### src/rtl/pwm_ramp_gen.sv
// pwm_ramp_gen
//
// Stimulus generator for the discrete ADC loop. A duty code is swept upward
// from 0 to full scale. Each code is held for SETTLE_PERIODS PWM periods so
// the external RC filter can settle. At the end of each settle window a strobe
// is pulsed and the settled code is presented to the comparator-capture logic.
//
// Parameters
//   WIDTH          : duty code resolution; one PWM period is 2^WIDTH clk cycles
//   SETTLE_PERIODS : PWM periods each code is held before sampling (>= 1)
//
// Ports
//   clk         : system clock
//   reset       : synchronous, active-high reset
//   start       : begin a sweep (only looked at in IDLE)
//   stop        : abort the sweep and return to IDLE
//   continuous  : wrap to code 0 after full scale instead of stopping
//   pwm_out     : PWM drive to the RC filter
//   duty_code   : code currently being driven
//   sample_code : code whose settle window just ended (valid with step_strobe)
//   step_strobe : one-cycle pulse at the end of each settle window
//   sweep_done  : one-cycle pulse together with the full-scale code's strobe
//   busy        : high while sweeping
module pwm_ramp_gen #(
  parameter int WIDTH          = 8,
  parameter int SETTLE_PERIODS = 16
) (
  input  logic             clk,
  input  logic             reset,
  input  logic             start,
  input  logic             stop,
  input  logic             continuous,
  output logic             pwm_out,
  output logic [WIDTH-1:0] duty_code,
  output logic [WIDTH-1:0] sample_code,
  output logic             step_strobe,
  output logic             sweep_done,
  output logic             busy
);

  // A single settle period still needs a 1-bit counter to keep widths legal.
  localparam int PERIOD_W = (SETTLE_PERIODS > 1) ? $clog2(SETTLE_PERIODS) : 1;
  localparam logic [PERIOD_W-1:0] PERIOD_LAST = PERIOD_W'(SETTLE_PERIODS - 1);
  localparam logic [WIDTH-1:0]    CODE_MAX    = '1;

  typedef enum logic {
    IDLE = 1'b0,
    RUN  = 1'b1
  } state_t;

  state_t                state_reg;
  logic [WIDTH-1:0]      pwm_cnt_reg;
  logic [PERIOD_W-1:0]   period_cnt_reg;

  logic [WIDTH-1:0]      pwm_cnt_next;
  logic [PERIOD_W-1:0]   period_cnt_inc;
  logic [WIDTH-1:0]      duty_inc;
  logic                  period_wrap;
  logic                  terminal;
  logic                  code_last;

  // pwm_cnt_next relies on natural modulo-2^WIDTH wrap of the adder.
  assign pwm_cnt_next   = pwm_cnt_reg + WIDTH'(1);
  assign period_cnt_inc = period_cnt_reg + PERIOD_W'(1);
  assign duty_inc       = duty_code + WIDTH'(1);
  assign period_wrap    = (pwm_cnt_reg == CODE_MAX);
  assign terminal       = period_wrap && (period_cnt_reg == PERIOD_LAST);
  assign code_last      = (duty_code == CODE_MAX);

  // pwm_out is registered, so each branch computes the level that belongs to
  // the counter/code values it is loading: high while pwm_cnt < duty_code.
  always_ff @(posedge clk) begin
    if (reset) begin
      state_reg      <= IDLE;
      pwm_cnt_reg    <= '0;
      period_cnt_reg <= '0;
      duty_code      <= '0;
      sample_code    <= '0;
      pwm_out        <= 1'b0;
      step_strobe    <= 1'b0;
      sweep_done     <= 1'b0;
      busy           <= 1'b0;
    end else begin
      // Strobes are single-cycle by construction: cleared every cycle
      // unless the terminal branch below sets them again.
      step_strobe <= 1'b0;
      sweep_done  <= 1'b0;

      case (state_reg)
        IDLE: begin
          pwm_cnt_reg    <= '0;
          period_cnt_reg <= '0;
          duty_code      <= '0;
          pwm_out        <= 1'b0;
          busy           <= 1'b0;
          // stop has priority, so start+stop together keeps us idle.
          if (start && !stop) begin
            state_reg <= RUN;
            busy      <= 1'b1;
          end
        end

        RUN: begin
          if (stop) begin
            // Abort wins over a coincident terminal cycle; sample_code keeps
            // the last settled value for whoever still wants it.
            state_reg      <= IDLE;
            pwm_cnt_reg    <= '0;
            period_cnt_reg <= '0;
            duty_code      <= '0;
            pwm_out        <= 1'b0;
            busy           <= 1'b0;
          end else if (terminal) begin
            sample_code    <= duty_code;
            step_strobe    <= 1'b1;
            pwm_cnt_reg    <= '0;
            period_cnt_reg <= '0;
            duty_code      <= duty_inc;
            // New period starts at pwm_cnt=0 with code+1, which is nonzero
            // unless the code wraps from full scale.
            pwm_out        <= !code_last;
            if (code_last) begin
              sweep_done <= 1'b1;
              if (!continuous) begin
                state_reg <= IDLE;
                duty_code <= '0;
                pwm_out   <= 1'b0;
                busy      <= 1'b0;
              end
            end
          end else begin
            pwm_cnt_reg <= pwm_cnt_next;
            if (period_wrap) begin
              period_cnt_reg <= period_cnt_inc;
            end
            pwm_out <= (pwm_cnt_next < duty_code);
          end
        end

        default: begin
          state_reg <= IDLE;
        end
      endcase
    end
  end

endmodule

### config.mk
export PLATFORM = asap7
export DESIGN_NAME = pwm_ramp_gen
export DESIGN_NICKNAME = d
export VERILOG_FILES = /design/src/rtl/pwm_ramp_gen.sv
export SDC_FILE = /design/constraint.sdc
export NUM_CORES = 1
export LEC_CHECK = 0
export BUFFER_PORTS_ARGS = -buffer_cell BUFx2_ASAP7_75t_R
export CORE_ASPECT_RATIO = 0.75
export CORE_MARGIN = 1.5
export CORE_UTILIZATION = 45
export CORNER = TC
export DETAILED_ROUTE_END_ITERATION = 8
export GPL_ROUTABILITY_DRIVEN = 0
export PLACE_DENSITY = 0.77
export SYNTH_ARGS = -nofsm -noshare
export SYNTH_HDL_FRONTEND = slang
export SYNTH_SLANG_ARGS = --single-unit
### constraint.sdc
# times in ps, capacitances in fF
create_clock -name clk -period 446 [get_ports clk]
set_input_delay 89.2 -clock clk [delete_from_list [all_inputs] [get_ports clk]]
set_output_delay 89.2 -clock clk [all_outputs]
set_load 5 [all_outputs]
Word level (Yosys, flattened, before mapping)
Cells that the tools add are included.
- input bits: 5
- word-level logic and storage cells: 61
- register bits after elaboration: 33
- output and inout bits: 20
- multiplexer cells: 30
- reductions and logical operators: 8
- equal/unequal tests: 7
- magnitude comparators: 1
- add/sub/neg operators: 3
- bitwise logic cells: 3
- operators by type and width (operator ; count):
    $mux W8 ; 6
    $pmux W8 S2 ; 2
    $add A8 B1 Y8 const B ; 2
    $eq A8 B8 Y1 const B ; 2
    $mux W1 ; 15
    $mux W4 ; 3
    $lt A8 B8 Y1 ; 1
    $pmux W4 S2 ; 1
    $ne A3 B2 Y1 const B ; 2
    $pmux W1 S2 ; 3
    $reduce_and A3 Y1 ; 2
    $add A4 B1 Y4 const B ; 1
    $eq A4 B4 Y1 const B ; 1
    $ne A4 B2 Y1 const B ; 1
    $reduce_or A4 Y1 ; 1
    $ne A3 B3 Y1 const B ; 1
    $not A1 Y1 ; 3
    $reduce_or A3 Y1 ; 1
    $logic_and A1 B1 Y1 ; 2
    $logic_not A1 Y1 ; 2

Logic depth before layout (Yosys ltp)
- word-level depth: 7
- gate-level depth with buffers: 7
- depth with buffers taken out: 6

Least setup slack after synthesis
Ideal clock, no wire load.
- kind: register to register
- start point: register pwm_cnt_reg[4]
- end point: register duty_code[3]
- library setup time: 20.1 ps
- period minus slack after synthesis: 345.3 ps
- path buffers: 1
- data required time: 425.9 ps
- data arrival time: 325.1 ps
- cell stages (with the launch flop): 8
- slack: 100.7 ps
- path through: DFFHQNx1 OR5x1 OR4x2 OA21x2 BUFx6f OR3x1 OAI21x1 AND3x2
- longest elaborated chain between the ends: 3
- RTL lines (what ; line ; text):
    start, declared ; 52 ; logic [WIDTH-1:0] pwm_cnt_reg;
    start signal, assigned ; 132 ; pwm_cnt_reg <= pwm_cnt_next;
    $eq A8 B8 Y1 ; 66 ; assign period_wrap = (pwm_cnt_reg == CODE_MAX);
    $logic_and A1 B1 Y1 ; 67 ; assign terminal = period_wrap && (period_cnt_reg == PERIOD_LAST);
    $ne A3 B2 Y1 (no line) ; -- ;
    end signal, assigned ; 118 ; duty_code <= duty_inc;
    end, declared ; 34 ; output logic [WIDTH-1:0] duty_code,
Every way passes these cells.
A chain may end at the register's enable or synchronous reset.

Worst setup path after layout
Ends and elaborated chain as after synthesis.

==> run_results.csv <==
group,metric,value,unit
cts,postCtsSetupBuffers,0,
final_layout,fin_cells,255,
sta,fin_skew,5.22,ps
routing,wl_per_cell,1.61,µm
routing,wl_m3,160,µm
critical_path,cp.required,490,ps
synthesis,yosysSeqAreaShare,40.5,%
sta,setup_tns,0,ps
routing,m4WireLength,50,µm
final_layout,mostFrequentLayoutCell,"DFFHQNx1",
floorplan,fp.dieW,11.4,µm
sta,tightest_slew,107,ps
cts,cts_sinks,33,
cts,cts_hold_buf,0,
sta,fmax,2830,MHz
synthesis,ys_warn_count,1,
grt,grt_pass1_wl,665,µm
floorplan,fp-row-count,22,
power,leakage,27.0,nW
grt,grt_max_degree,18,
critical_path,crit_fanout,10,
routing,final_antenna_net_count,0,
cts,root_buffer,"BUFx2",
cts,cts_inserted_buffers,5,
floorplan,die_height,9.30,µm
cts,insertion_delay,52,ps
cts,cts_tree,"done",
placed_design,io_buffers,24,
routing,drc,0,
routing,drt-initial-drc-count,40,
sta,hold_viol,0,
critical_path,cp-end-kind,"flop",
floorplan,core-area,49.7,µm²
synthesis,synth.area.top_cells,"DFFHQNx1, AND3x1, NAND2x1, OA211x2, INVx1",
final_layout,drive_gt1_share,37.4,%
routing,top_layer_used,"M5",
grt,grt-ovfl-total,0,
sta,rsz0062_at_grt,"no",
routing,vias,1605,
sta,period_share,79.3,%
routing,wl_m2,192,µm
final_layout,final_cell_mix,"DFFHQNx1, BUFx2, INVx1, AND3x1, NAND2x1",
floorplan,die-area,106,µm²
placed_design,dp_cells,247,
final_layout,syn2layout_area_growth,13.7,%
floorplan,start_util,47.8,%
grt,grtUsageTotal,4.93,%
synthesis,syn_area,23.8,µm²
flow_run,drv_cap,0,
synthesis,yosys_register_bits,33,
critical_path,start_kind,"flop",
critical_path,reg2reg_slack,92,ps
cts,clk_pin_slew,32,ps
sta,timing.max_slew.rel_slack,66.7,%
final_layout,fin_area,27.0,µm²
power,ir_drop,1.59,mV
power,pwr_density_cell,5580,mW/mm²
placed_design,dp_hpwl,329,µm
critical_path,critPathKind,"flop to flop",
grt,first_global_vias,1425,
critical_path,cp.arrival,398,ps
synthesis,netlist.area_leader.share,40.5,%
synthesis,syn-num-nets,191,
synthesis,syn_area_per_cell,0.128,µm²
min_path,min_path_type,"input pin to flop",
synthesis,ys_types,27,
sta,slew_violations,0,
synthesis,post_synth_inst_count,186,
run_status,run_status,"complete, no violations",
final_layout,post-route-util,54.4,%
sta,setup_violations,0,
routing,avgViaCountPerCell,6.29,
cts,clock_path_buffers,2,
final_layout,num_antenna_cells,0,
final_layout,nFillCells,289,
sta,period_needed,354,ps
floorplan,num_io_pins,25,
routing,drtPass1Iterations,3,
synthesis,yosysTopAreaCell,"DFFHQNx1",
cts,cts-resized-gates,0,
final_layout,nNetsFinal,215,
cts,ctsHtreeMaxLevel,2,
placed_design,dpl_cell_area,26.2,µm²
routing,drt_wl_total,410,µm
## per-stage QoR
stage	hold slack (ps)	worst slack [ps]	total power, mW
finish	49.4	92.4	0.151
global route	48.8	82.1	0.154
CTS	48.3	93.9	0.151
detailed placement	53.2	91.9	0.0966
global placement	53.1	97.8	0.0966
floorplan	51.1	101	0.0955
## metal layers
metal | global-route usage [%] | vias up
M6 | 0 | 0
M3 | 7.42 | 84
M2 | 13.0 | 846
M5 | 1.45 | 0
M7 | 0 | -
M4 | 2.59 | 11
M1 | - | 664
## area by class of cell
| type | instances | area (µm²) | share of cell area (%) |
|---|---|---|---|
| multi-input combinational | 118 | 12.3 | 45.7 |
| sequential | 33 | 9.62 | 35.6 |
| timing repair buffer | 24 | 1.75 | 6.47 |
| tap | 44 | 1.28 | 4.75 |
| inverter | 28 | 1.22 | 4.53 |
| clock buffer | 8 | 0.802 | 2.97 |
## worst max-delay path: stages (launching register included)
cell and delay (ps):
DFFHQNx1 77, OR5x1 71, OR4x2 63, OA21x2 42, OR3x1 44, OAI21x1 16
AND3x2 29
## final timing paths
kind / from / endpoint / cells past startpoint
max: pwm_cnt_reg[4] / duty_code[3] / 6
min: reset / pwm_out / 2
max reg2reg: pwm_cnt_reg[4] / duty_code[3] / 6
min reg2reg: period_cnt_reg[3] / period_cnt_reg[3] / 1
## report_power, final
group | internal (mW) | switching (mW) | leakage, nW
Combinational | 0.00195 | 0.00280 | 18.9
Clock | 0.0288 | 0.0293 | 0.921
Sequential | 0.0874 | 0.000477 | 7.23
## synthesized netlist by cell type, drive strengths merged
master and instances:
OA211 11, OR2 6, AND3 18, NOR3 1, MAJ 1, DFFHQN 33, XNOR2 6, XOR2 6
AO21 7, OR3 12, OA21 6, AOI21 2, NAND2 15, OR4 4, INV 28, NOR2 2
OAI21 4, AO221 3, AOI221 1, OR5 1, AND2 11, AND4 1, BUF 7
## kinds of logic after synthesis
logic type                 share of synthesized area [%]
adders and majority gates                          0.552
xor gates and xnor gates                            8.22
DFF                                                 40.5
buffers and inverters                               7.60
AOI/OAI and AO/OA                                   16.2
and+or+nand+nor                                     27.0
Note: power is estimated with default switching activity, not from simulation.
